==> src/rtl/flood_menu_ctrl.sv <==
// Flood-It menu / selection controller.
// Edits board size and colour count in SETUP, sequences the rand/game-logic
// init and begin handshakes, turns switch toggles into colour moves in PLAY
// and keeps the try budget.
module flood_menu_ctrl #(
  parameter int NSW        = 8,
  parameter int SIZE_MIN   = 2,
  parameter int SIZE_MAX   = 26,
  parameter int SIZE_STEP  = 4,
  parameter int SIZE_RST   = 14,
  parameter int COL_MIN    = 3,
  parameter int COL_MAX    = NSW,
  parameter int COL_RST    = 6,
  parameter int BUD_NUM    = 23,
  parameter int BUD_SHIFT  = 6,
  parameter int RPT_DELAY  = 50_000_000,
  parameter int RPT_PERIOD = 12_500_000
) (
  input  logic                   MASTER_CLOCK,
  input  logic                   RESET_N,
  input  logic                   UP,
  input  logic                   DOWN,
  input  logic                   LEFT,
  input  logic                   RIGHT,
  input  logic                   CENTER,
  input  logic [NSW-1:0]         sw,
  output logic                   INITIALIZE_BOARD,
  input  logic                   BOARD_READY,
  input  logic                   INITIALIZED,
  output logic                   BEGIN_GAME,
  input  logic                   ACK_BEGIN_GAME,
  output logic                   COLOR_SEL_SIG,
  input  logic                   CURRENTLY_CHANGING_COLOR,
  output logic [$clog2(NSW)-1:0] COLOR_SELECTED,
  output logic [4:0]             SIZE,
  output logic [3:0]             COLOR_NUM,
  output logic [4:0]             final_SIZE,
  output logic [3:0]             final_COLOR_NUM,
  output logic                   sORc,
  output logic                   MODE,
  output logic [7:0]             TRIES,
  output logic [7:0]             TOTAL_TRIES,
  output logic                   OUT_OF_TRIES
);

  localparam int SEL_W = $clog2(NSW);
  // Repeat counter only ever counts up to RPT_DELAY-1; RPT_PERIOD <= RPT_DELAY,
  // RPT_DELAY >= 2 so the first repeat never lands on the press cycle.
  localparam int CW    = $clog2(RPT_DELAY + 1);

  // Button vector order: {CENTER, RIGHT, LEFT, DOWN, UP}
  localparam int B_UP = 0, B_DN = 1, B_LF = 2, B_RT = 3, B_CT = 4;

  typedef enum logic [2:0] {S_BOOT, S_INIT, S_BEGIN, S_PLAY, S_SETUP} state_t;

  state_t          state;
  logic [4:0]      btn, btn_q, rise;
  logic [NSW-1:0]  sw_q, tog;
  logic            init_q, init_fall;
  logic [CW-1:0]   rpt_cnt;
  logic            hold, rpt_fire;
  logic            up_ev, dn_ev, step_up, step_dn;
  logic            hit, accept;
  logic [SEL_W-1:0] idx;

  // budget(s,c) = clamp((s*(c-1)*BUD_NUM) >> BUD_SHIFT, 1, 255), 16-bit math
  function automatic logic [7:0] budget(input logic [4:0] s, input logic [3:0] c);
    logic [15:0] p;
    p = 16'(s) * 16'(4'(c - 4'd1)) * 16'(BUD_NUM);
    p = p >> BUD_SHIFT;
    if (p > 16'd255)     return 8'd255;
    else if (p == 16'd0) return 8'd1;
    else                 return p[7:0];
  endfunction

  // Size step with wrap; anything outside the legal range snaps to reset size
  function automatic logic [4:0] size_step(input logic [4:0] s, input logic up);
    int v;
    v = int'(s);
    if (v < SIZE_MIN || v > SIZE_MAX) return 5'(SIZE_RST);
    if (up) return (v + SIZE_STEP > SIZE_MAX) ? 5'(SIZE_MIN) : 5'(v + SIZE_STEP);
    return (v - SIZE_STEP < SIZE_MIN) ? 5'(SIZE_MAX) : 5'(v - SIZE_STEP);
  endfunction

  // Colour-count step with wrap; out-of-range snaps to reset count
  function automatic logic [3:0] col_step(input logic [3:0] c, input logic up);
    int v;
    v = int'(c);
    if (v < COL_MIN || v > COL_MAX) return 4'(COL_RST);
    if (up) return (v >= COL_MAX) ? 4'(COL_MIN) : 4'(v + 1);
    return (v <= COL_MIN) ? 4'(COL_MAX) : 4'(v - 1);
  endfunction

  assign btn       = {CENTER, RIGHT, LEFT, DOWN, UP};
  assign rise      = btn & ~btn_q;
  assign init_fall = init_q & ~INITIALIZED;
  assign tog       = sw ^ sw_q;

  assign OUT_OF_TRIES = (TRIES >= TOTAL_TRIES);

  // Auto-repeat only while exactly one of UP/DOWN is held in SETUP
  assign hold     = (state == S_SETUP) && (UP ^ DOWN);
  assign rpt_fire = hold && (rpt_cnt == CW'(RPT_DELAY - 1));
  assign up_ev    = rise[B_UP] | (rpt_fire & UP);
  assign dn_ev    = rise[B_DN] | (rpt_fire & DOWN);
  assign step_up  = up_ev & ~DOWN;
  assign step_dn  = dn_ev & ~UP;

  // Lowest toggled switch index wins
  always_comb begin
    hit = 1'b0;
    idx = '0;
    for (int i = NSW - 1; i >= 0; i--) begin
      if (tog[i]) begin
        hit = 1'b1;
        idx = SEL_W'(i);
      end
    end
  end

  assign accept = (state == S_PLAY) && !COLOR_SEL_SIG && hit && !OUT_OF_TRIES &&
                  (32'(idx) < 32'(final_COLOR_NUM));

  // Input history; the one-cycle BOOT state primes these so a level held
  // through reset never looks like an edge or a toggle.
  always_ff @(posedge MASTER_CLOCK or negedge RESET_N) begin
    if (!RESET_N) begin
      btn_q  <= '0;
      sw_q   <= '0;
      init_q <= 1'b0;
    end else begin
      btn_q  <= btn;
      sw_q   <= sw;
      init_q <= INITIALIZED;
    end
  end

  // Held-button repeat timer; reloads so later repeats come every RPT_PERIOD
  always_ff @(posedge MASTER_CLOCK or negedge RESET_N) begin
    if (!RESET_N)      rpt_cnt <= '0;
    else if (!hold)    rpt_cnt <= '0;
    else if (rpt_fire) rpt_cnt <= CW'(RPT_DELAY - RPT_PERIOD);
    else               rpt_cnt <= rpt_cnt + CW'(1);
  end

  // Menu FSM with registered handshake / edit outputs
  always_ff @(posedge MASTER_CLOCK or negedge RESET_N) begin
    if (!RESET_N) begin
      state            <= S_BOOT;
      MODE             <= 1'b1;
      SIZE             <= 5'(SIZE_RST);
      final_SIZE       <= 5'(SIZE_RST);
      COLOR_NUM        <= 4'(COL_RST);
      final_COLOR_NUM  <= 4'(COL_RST);
      sORc             <= 1'b0;
      TRIES            <= 8'd0;
      TOTAL_TRIES      <= budget(5'(SIZE_RST), 4'(COL_RST));
      INITIALIZE_BOARD <= 1'b0;
      BEGIN_GAME       <= 1'b0;
      COLOR_SEL_SIG    <= 1'b0;
      COLOR_SELECTED   <= '0;
    end else begin
      if (COLOR_SEL_SIG && CURRENTLY_CHANGING_COLOR) COLOR_SEL_SIG <= 1'b0;
      case (state)
        S_BOOT: begin
          MODE <= 1'b1;
          if (!INITIALIZED) begin
            state            <= S_INIT;
            INITIALIZE_BOARD <= 1'b1;
            TRIES            <= 8'd0;
          end else begin
            state <= S_PLAY;
          end
        end
        S_INIT: begin
          TRIES <= 8'd0;
          if (BOARD_READY) begin
            INITIALIZE_BOARD <= 1'b0;
            BEGIN_GAME       <= 1'b1;
            state            <= S_BEGIN;
          end
        end
        S_BEGIN: begin
          MODE <= 1'b1;
          if (ACK_BEGIN_GAME) begin
            BEGIN_GAME <= 1'b0;
            state      <= S_PLAY;
          end
        end
        S_PLAY: begin
          if (init_fall) begin
            state            <= S_INIT;
            INITIALIZE_BOARD <= 1'b1;
            MODE             <= 1'b1;
            TRIES            <= 8'd0;
          end else begin
            if (rise[B_RT] && INITIALIZED) begin
              state <= S_SETUP;
              MODE  <= 1'b0;
            end
            if (accept) begin
              COLOR_SELECTED <= idx;
              COLOR_SEL_SIG  <= 1'b1;
              if (TRIES != 8'd255) TRIES <= TRIES + 8'd1;
            end
          end
        end
        S_SETUP: begin
          if (init_fall) begin
            state            <= S_INIT;
            INITIALIZE_BOARD <= 1'b1;
            MODE             <= 1'b1;
            TRIES            <= 8'd0;
          end else if (rise[B_CT]) begin
            final_SIZE       <= SIZE;
            final_COLOR_NUM  <= COLOR_NUM;
            TOTAL_TRIES      <= budget(SIZE, COLOR_NUM);
            TRIES            <= 8'd0;
            INITIALIZE_BOARD <= 1'b1;
            MODE             <= 1'b1;
            state            <= S_INIT;
          end else if (rise[B_RT]) begin
            MODE  <= 1'b1;
            state <= S_PLAY;
          end else begin
            if (rise[B_LF]) sORc <= ~sORc;
            if (step_up || step_dn) begin
              if (sORc) SIZE      <= size_step(SIZE, step_up);
              else      COLOR_NUM <= col_step(COLOR_NUM, step_up);
            end
          end
        end
        default: state <= S_BOOT;
      endcase
    end
  end

endmodule

==> config.mk <==
export PLATFORM = ihp-sg13g2
export DESIGN_NAME = flood_menu_ctrl
export DESIGN_NICKNAME = d
export VERILOG_FILES = /design/src/rtl/flood_menu_ctrl.sv
export SDC_FILE = /design/constraint.sdc
export NUM_CORES = 1
export LEC_CHECK = 0
export BUFFER_PORTS_ARGS = -buffer_cell sg13g2_buf_2
export CAP_MARGIN = 20
export CORE_MARGIN = 17
export CORE_UTILIZATION = 38
export CTS_BUF_LIST = sg13g2_buf_8
export DETAILED_ROUTE_END_ITERATION = 10
export PLACE_DENSITY = 0.64
export SYNTH_ARGS = -nofsm -noshare
export SYNTH_HDL_FRONTEND = slang
export SYNTH_SLANG_ARGS = --single-unit
==> constraint.sdc <==
create_clock -name MASTER_CLOCK -period 4.75 [get_ports MASTER_CLOCK]
set_clock_uncertainty 0.05 [all_clocks]
set_input_delay 0.95 -clock MASTER_CLOCK [delete_from_list [all_inputs] [get_ports MASTER_CLOCK]]
set_output_delay 0.95 -clock MASTER_CLOCK [all_outputs]
set_load 0.01 [all_outputs]
==> results of run 1 <==
-- cell usage in the layout (no fill, tap or decap), types with 28 or more instances in the layout --
master | synthesis | final
a21oi_1 | 60 | 60
buf_1 | 40 | 83
dfrbpq_1 | 83 | 83
nor2_1 | 113 | 113
a22oi_1 | 30 | 30
inv_1 | 38 | 51
o21ai_1 | 104 | 104
nand2_1 | 66 | 66
nor3_1 | 36 | 36
a221oi_1 | 33 | 33
xnor2_1 | 46 | 46
a21o_1 | 28 | 28
nand3_1 | 36 | 36
buf_2 | 17 | 59
-- worst max-delay path: cells and delay by family, from the launching register on --
family | cells | cell delay (ps)
buf+inv | 2 | 430
compound gates | 10 | 1890
mux | 2 | 300
xor+xnor | 1 | 110
simple gates | 4 | 970
flops | 1 | 250
-- state kept, by name (all words and copies together) (netlist names), 3 cells and up --
signal / cells
rpt_cnt: 26
TRIES: 8
sw_q: 8
COLOR_NUM: 4
btn_q: 5
final_COLOR_NUM: 4
SIZE: 4
TOTAL_TRIES: 8
state: 3
COLOR_SELECTED: 3
final_SIZE: 4
-- routing by layer --
layer	track usage	routed length (um)
Metal4	0.000727	849
Metal5	0	52
Metal3	0.118	12100
Metal2	0.178	13600
-- area by class of cell --
type / count / area, um2 / share of cell area
multi-input combinational: 763 / 7730 / 0.566
sequential: 83 / 4070 / 0.298
timing repair buffer: 142 / 1140 / 0.0833
clock buffer: 17 / 401 / 0.0294
inverter: 42 / 236 / 0.0173
clock inverter: 13 / 70.8 / 0.00518
tie: 2 / 14.5 / 0.00106
-- per-stage QoR --
step           instance area [um2]  hold slack (ps)  setup WS, ps  instances   util
6_report                     13700              230           619       1062  0.406
5_1_grt                      13700              253           258       1062  0.406
4_1_cts                      13700              236           705       1062  0.406
3_5_place_dp                 13200              228           744       1032  0.392
3_3_place_gp                 13200              227           817       1032  0.392
2_1_floorplan                13100              213          1650        978      -
-- cell usage after synthesis (4+ instances only) --
| library cell | instances |
|---|---|
| nor2_1 | 113 |
| o21ai_1 | 104 |
| dfrbpq_1 | 83 |
| nand2_1 | 66 |
| a21oi_1 | 60 |
| xnor2_1 | 46 |
| buf_1 | 40 |
| inv_1 | 38 |
| nand3_1 | 36 |
| nor3_1 | 36 |
| a221oi_1 | 33 |
| a22oi_1 | 30 |
| a21o_1 | 28 |
| nor2b_1 | 25 |
| xor2_1 | 25 |
| and2_1 | 24 |
| nand2b_1 | 19 |
| or2_1 | 19 |
| buf_2 | 17 |
| nor4_1 | 16 |
| buf_4 | 15 |
| buf_8 | 15 |
| mux2_1 | 13 |
| nand4_1 | 12 |
| and4_1 | 10 |
| or3_1 | 9 |
| nor2_2 | 7 |
| and3_1 | 6 |
| nand2_2 | 5 |
| nor2b_2 | 5 |
| a21oi_2 | 4 |
| inv_2 | 4 |
-- worst paths after layout --
kind	to	slack, ps	cells past startpoint
setup / recovery	TOTAL_TRIES[0]	620	19
hold / removal	final_COLOR_NUM[2]	230	2
setup reg to reg	TOTAL_TRIES[0]	620	19
hold reg to reg	final_COLOR_NUM[2]	230	2
max in group asynchronous	TOTAL_TRIES[5]	2690	6
min in group asynchronous	rpt_cnt[17]	890	1
-- cells by family (layout without fill, tap and decap cells) --
family,count (synthesis),after routing,share of synthesized area
AND/OR/NAND/NOR,419,419,0.286
AO/OA/AOI/OAI,259,259,0.206
buffers and inverters,130,214,0.0990
flip-flops,83,83,0.310
XOR/XNOR,71,71,0.0786
multiplexers,14,14,0.0195
other,1,2,0.000554
==> impl_metrics.env, run 1 <==
export IMPL_antenna_found_initial=0
export IMPL_drv_slew=0
export IMPL_cts_resized=0
export IMPL_wl_per_cell_um=25.0
export IMPL_cp_startpoint="COLOR_NUM[2]"
export IMPL_overflow=0
export IMPL_yosys_register_bits=83
export IMPL_finalHoldViolCount=0
export IMPL_crit_path_max_fanout=8
export IMPL_r2r_start="COLOR_NUM[2]"
export IMPL_fmax_ghz=0.242
export IMPL_syn_area_per_cell_um2=13.4
export IMPL_ys_seq_area_frac=0.310
export IMPL_tightestPinTransition_ps=458
export IMPL_slew_limit_headroom=0.817
export IMPL_synth_area_leaders="dfrbpq_1 (31%), o21ai_1 (7.2%), nor2_1 (6.3%)"
export IMPL_drtIter0Drc=476
export IMPL_drc=0
export IMPL_crit_arrival_ps=4180
export IMPL_synth_distinct_cells=41
export IMPL_synth_warning_count=1
export IMPL_synth_top_cell_by_area="dfrbpq_1"
export IMPL_viasPerCell=6.59
export IMPL_synth_cell_area_um2=13100
export IMPL_synth_top_cell_area_share=0.310
export IMPL_num_io_pins=62
export IMPL_die_y_um=220
export IMPL_cts_hold_buf=0
export IMPL_cts_inserted_buffers=17
export IMPL_root_buffer="buf_8"
export IMPL_core_area_um2=33600
export IMPL_drv_cap=0
export IMPL_setup_violations=0
export IMPL_fin_setup_tns_ps=0
export IMPL_wirelength_um=26600
export IMPL_drtPass1Iterations=7
export IMPL_routabilityCongestion=0.474
export IMPL_outcome="finished, violations left"
export IMPL_portBuffers=59
export IMPL_rsz0062_at_grt="false"
export IMPL_crit_slowest_cell="nand3b_1"
export IMPL_critPathKind="register to register"
export IMPL_initial_utilization=0.390
export IMPL_postRouteAntennaNets=0
export IMPL_hpwl_um=21100
export IMPL_diodes=0
export IMPL_crit_path_start_kind="register"
export IMPL_endpoint_kind="register"
export IMPL_drv_fanout=1
export IMPL_num_nets_final=1070
export IMPL_synthCells=977
export IMPL_layout_drive_gt1_share=0.104
export IMPL_rows=48
export IMPL_cts_tree="done"
export IMPL_clk_insertion_delay_late_ps=230
export IMPL_dieWidth_um=220
export IMPL_grt_pass1_wl_um=42700
export IMPL_cts_max_path_buffers=2
export IMPL_period_needed_ps=4130
export IMPL_critical_path_max_stage_delay_ps=370
export IMPL_clock_sinks=83
export IMPL_die_area_um2=48300
export IMPL_grt_start_max_net_pins=17
export IMPL_grt_usage=0.0727
export IMPL_num_tap_cells=0
export IMPL_fillers=2208
export IMPL_cp_required_ps=4800
export IMPL_cts_max_level=4
export IMPL_clk_pin_slew_worst_paths_ps=30
export IMPL_path_cells="nand3b_1, o21ai_1, a21oi_1, and4_1, o21ai_1, buf_1, nand3_1, nand2_1, buf_1, xnor2_1, mux2_1, a221oi_1, a21o_1, o21ai_1, a221oi_1, a21o_1, mux2_1, a221oi_1, a22oi_1"
export IMPL_area_growth_synth_to_final_pct=4.24
export IMPL_vias=6997
export IMPL_timing_final_crit_share=0.870
export IMPL_violations="max-fanout violations"
export IMPL_hp_class="register to register"
export IMPL_worstHoldStart="final_COLOR_NUM[2]"
export IMPL_grt_pass1_vias=6852
export IMPL_cts_post_setup_buffers_inserted=0
export IMPL_ys_flop_type="dfrbpq_1"
Power of run 1 is left out: the tool's default activity adds up to more than one toggle a clock period on the data nets, which glitch-free logic cannot reach.
==> run 2: changes to the inputs <==
Settings changed: PLACE_DENSITY 0.64 to not set, PLACE_DENSITY_LB_ADDON set to 0.3.
==> run 2 against run 1 <==
- utilization about the same
- clock-buffer cell count unchanged
- via count increased by 0.34%
- worst setup slack got worse by 39 ps
- critical endpoint unchanged
- sequential cell count unchanged
- the flow still finishes with violations (max-fanout violations)
- die area unchanged
- sequential share of layout area about the same
==> impl_metrics.env, run 2 (synthesis results as in run 1) <==
export IMPL_finalHoldViolCount=0
export IMPL_wl_per_cell_um=25.1
export IMPL_drtPass1Iterations=4
export IMPL_endpoint_kind="register"
export IMPL_cts_resized=0
export IMPL_root_buffer="buf_8"
export IMPL_num_nets_final=1069
export IMPL_core_area_um2=33600
export IMPL_cp_required_ps=4800
export IMPL_drv_slew=0
export IMPL_portBuffers=59
export IMPL_diodes=0
export IMPL_slew_limit_headroom=0.828
export IMPL_hp_class="register to register"
export IMPL_wirelength_um=26600
export IMPL_initial_utilization=0.390
export IMPL_largest_register="rpt_cnt"
export IMPL_vias=7021
export IMPL_area_growth_synth_to_final_pct=4.20
export IMPL_cts_max_level=4
export IMPL_cts_max_path_buffers=2
export IMPL_rows=48
export IMPL_crit_path_start_kind="register"
export IMPL_cts_hold_buf=0
export IMPL_cts_inserted_buffers=17
export IMPL_rsz0062_at_grt="false"
export IMPL_die_area_um2=48300
export IMPL_drtIter0Drc=418
export IMPL_critPathKind="register to register"
export IMPL_tightestPinTransition_ps=431
export IMPL_clk_pin_slew_worst_paths_ps=30
export IMPL_grt_pass1_wl_um=42500
export IMPL_whs_ps=238
export IMPL_grt_pass1_vias=6836
export IMPL_clk_insertion_delay_late_ps=230
export IMPL_num_tap_cells=0
export IMPL_drc=0
export IMPL_routabilityCongestion=0.481
export IMPL_dieWidth_um=220
export IMPL_num_io_pins=62
export IMPL_fin_setup_tns_ps=0
export IMPL_postRouteAntennaNets=0
export IMPL_crit_arrival_ps=4220
export IMPL_layout_drive_gt1_share=0.105
export IMPL_die_y_um=220
export IMPL_grt_start_max_net_pins=17
export IMPL_outcome="finished, violations left"
export IMPL_grt_usage=0.0726
export IMPL_largest_reg_flops=26
export IMPL_cts_tree="done"
export IMPL_period_needed_ps=4170
export IMPL_fmax_ghz=0.240
export IMPL_antenna_found_initial=0
export IMPL_cts_post_setup_buffers_inserted=0
export IMPL_viasPerCell=6.62
export IMPL_crit_path_max_fanout=8
export IMPL_hpwl_um=21000
export IMPL_setup_violations=0
export IMPL_overflow=0
export IMPL_drv_fanout=1
export IMPL_final_common_cell="nor2_1"
export IMPL_violations="max-fanout violations"
export IMPL_drv_cap=0
export IMPL_clock_sinks=83
export IMPL_mostFrequentLayoutCells="nor2_1 (113), o21ai_1 (104), dfrbpq_1 (83)"
export IMPL_timing_final_crit_share=0.878
[run 2: metrics by stage]
stage          setup slack [ps]  instance area (um2)  std cells  utilization
4_1_cts                     617                13700       1061        0.406
3_5_place_dp                636                13200       1031        0.392
2_1_floorplan              1650                13100        978            -
5_1_grt                     286                13700       1061        0.406
3_3_place_gp                691                13200       1031        0.392
6_report                    579                13700       1061        0.406
[run 2: layout make-up]
| cell class | instances | area, um2 |
|---|---|---|
| Tie cell | 2 | 14.5 |
| Inverter | 42 | 236 |
| Clock inverter | 13 | 70.8 |
| Fill cell | 2182 | 20000 |
| Sequential cell | 83 | 4070 |
| Clock buffer | 17 | 401 |
| Timing Repair Buffer | 141 | 1130 |
| Multi-Input combinational cell | 763 | 7730 |
[run 2: per-layer routing]
metal / track usage / vias to the layer above / routed length (um)
Metal5: 0 / - / 0
Metal4: 0.000818 / 0 / 730
Metal2: 0.177 / 3273 / 13600
Metal3: 0.118 / 145 / 12300
Metal1: - / 3603 / -
[run 2: worst paths after layout]
check,start,cells after the start,endpoint,slack (ps)
min,final_SIZE[3],2,final_SIZE[3],240
min in group asynchronous,RESET_N,1,rpt_cnt[2],900
min reg2reg,final_SIZE[3],2,final_SIZE[3],240
max,COLOR_NUM[0],20,TOTAL_TRIES[0],580
max in group asynchronous,RESET_N,5,final_SIZE[3],2870
max reg2reg,COLOR_NUM[0],20,TOTAL_TRIES[0],580
[run 2: critical path: stages, from the launching register on]
cell	delay [ps]
dfrbpq_1	240
buf_1	150
nand3b_1	350
o21ai_1	310
nand3_1	190
a22oi_1	250
or3_1	180
buf_1	190
and4_1	220
or4_1	140
buf_1	240
xnor2_1	140
nand2_1	140
o21ai_1	150
xnor2_1	170
or2_1	140
a221oi_1	160
a21o_1	170
mux2_1	190
a221oi_1	180
a22oi_1	110
Power of run 2 is left out for the same reason.
==> run 3: changes to the inputs <==
Settings changed: PLACE_DENSITY set to 0.62, PLACE_DENSITY_LB_ADDON 0.3 to not set.
==> run 3 against run 2 <==
- the run still ends with max-fanout violations unresolved
- highest routed layer is now Metal5
- via count is 0.57% lower
- clock-buffer cell count did not move
- die area stayed put
- sequential cell count did not move
- worst setup slack gained 150 ps
- non-clock buffer count unchanged
- routed wire length down 1.2%
- global-route usage hardly changed
- register-to-register slack better by 150 ps
==> impl_metrics.env, run 3 (synthesis results as in run 1) <==
export IMPL_area_growth_synth_to_final_pct=4.18
export IMPL_antenna_found_initial=0
export IMPL_fmax_ghz=0.249
export IMPL_num_nets_final=1069
export IMPL_grt_pass1_vias=6957
export IMPL_setup_violations=0
export IMPL_outcome="finished, violations left"
export IMPL_finalHoldViolCount=0
export IMPL_num_io_pins=62
export IMPL_die_y_um=220
export IMPL_grt_usage=0.0725
export IMPL_wl_metal3_um=12200
export IMPL_vias=6981
export IMPL_drv_cap=0
export IMPL_overflow=0
export IMPL_critPathKind="register to register"
export IMPL_cp_required_ps=4800
export IMPL_initial_utilization=0.390
export IMPL_root_buffer="buf_8"
export IMPL_period_needed_ps=4020
export IMPL_wirelength_um=26300
export IMPL_crit_path_max_fanout=8
export IMPL_cts_post_setup_buffers_inserted=0
export IMPL_rows=48
export IMPL_postRouteAntennaNets=0
export IMPL_viasPerCell=6.58
export IMPL_top_layer_used="Metal5"
export IMPL_drv_slew=0
export IMPL_dieWidth_um=220
export IMPL_final_setup_worst_slack_ps=726
export IMPL_cts_max_path_buffers=2
export IMPL_wl_metal4_um=743
export IMPL_drtIter0Drc=500
export IMPL_num_tap_cells=0
export IMPL_grt_pass1_wl_um=42500
export IMPL_cts_resized=0
export IMPL_timing_final_crit_share=0.847
export IMPL_diodes=0
export IMPL_grt_start_max_net_pins=17
export IMPL_core_area_um2=33600
export IMPL_fin_setup_tns_ps=0
export IMPL_rsz0062_at_grt="false"
export IMPL_cts_max_level=4
export IMPL_wl_metal2_um=13300
export IMPL_cts_tree="done"
export IMPL_cts_hold_buf=0
export IMPL_wl_per_cell_um=24.8
export IMPL_drv_fanout=1
export IMPL_routabilityCongestion=0.460
export IMPL_hp_class="register to register"
export IMPL_drtPass1Iterations=4
export IMPL_hpwl_um=21000
export IMPL_mostFrequentLayoutCells="nor2_1 (113), o21ai_1 (104), dfrbpq_1 (83)"
export IMPL_utilization=0.406
export IMPL_clk_pin_slew_worst_paths_ps=30
export IMPL_endpoint_kind="register"
export IMPL_cts_inserted_buffers=17
export IMPL_clock_sinks=83
export IMPL_whs_ps=235
export IMPL_clk_insertion_delay_late_ps=230
export IMPL_slew_limit_headroom=0.819
export IMPL_crit_arrival_ps=4070
export IMPL_die_area_um2=48300
export IMPL_largest_reg_flops=26
export IMPL_drc=0
export IMPL_layout_drive_gt1_share=0.104
export IMPL_preCtsSetupSlack_ps=793
export IMPL_portBuffers=59
export IMPL_crit_path_start_kind="register"
export IMPL_largest_register="rpt_cnt"
export IMPL_violations="max-fanout violations"
export IMPL_tightestPinTransition_ps=453
export IMPL_final_common_cell="nor2_1"
-- run 3: area by class of cell --
type / instances / area [um2]
tie: 2 / 14.5
multi-input combinational: 763 / 7730
inverter: 42 / 236
fill: 2161 / 20000
timing repair buffer: 141 / 1130
clock buffer: 17 / 401
clock inverter: 13 / 70.8
sequential: 83 / 4070
-- run 3: final timing paths --
kind	start	to	slack [ps]	depth (start not counted)
setup / recovery	COLOR_NUM[1]	TOTAL_TRIES[0]	730	20
hold / removal	final_SIZE[3]	final_SIZE[3]	240	2
setup reg to reg	COLOR_NUM[1]	TOTAL_TRIES[0]	730	20
hold reg to reg	final_SIZE[3]	final_SIZE[3]	240	2
max in group asynchronous	RESET_N	TOTAL_TRIES[2]	2810	5
min in group asynchronous	RESET_N	sw_q[7]	870	1
-- run 3: layer usage --
metal / track usage / up-vias
Metal1: - / 3606
Metal2: 0.176 / 3197
Metal3: 0.120 / 175
Metal4: 0 / 3
Metal5: 0 / -
-- run 3: worst max-delay path, cell delays in order, from the launching register on --
cell	delay [ps]
dfrbpq_1	220
buf_1	170
nand3b_1	310
o21ai_1	310
a21oi_1	190
and4_1	160
o21ai_1	190
buf_1	200
nand3_1	230
nand2_1	180
buf_1	200
xnor2_1	110
mux2_1	120
a221oi_1	210
a21o_1	190
o21ai_1	90
a221oi_1	140
a21o_1	160
mux2_1	180
a221oi_1	170
a22oi_1	100
-- run 3: per-stage QoR --
step | instance area (um2) | std cells
6_report | 13700 | 1061
5_1_grt | 13700 | 1061
4_1_cts | 13700 | 1061
3_5_place_dp | 13200 | 1031
3_3_place_gp | 13200 | 1031
2_1_floorplan | 13100 | 978
Power of run 3 is left out for the same reason.
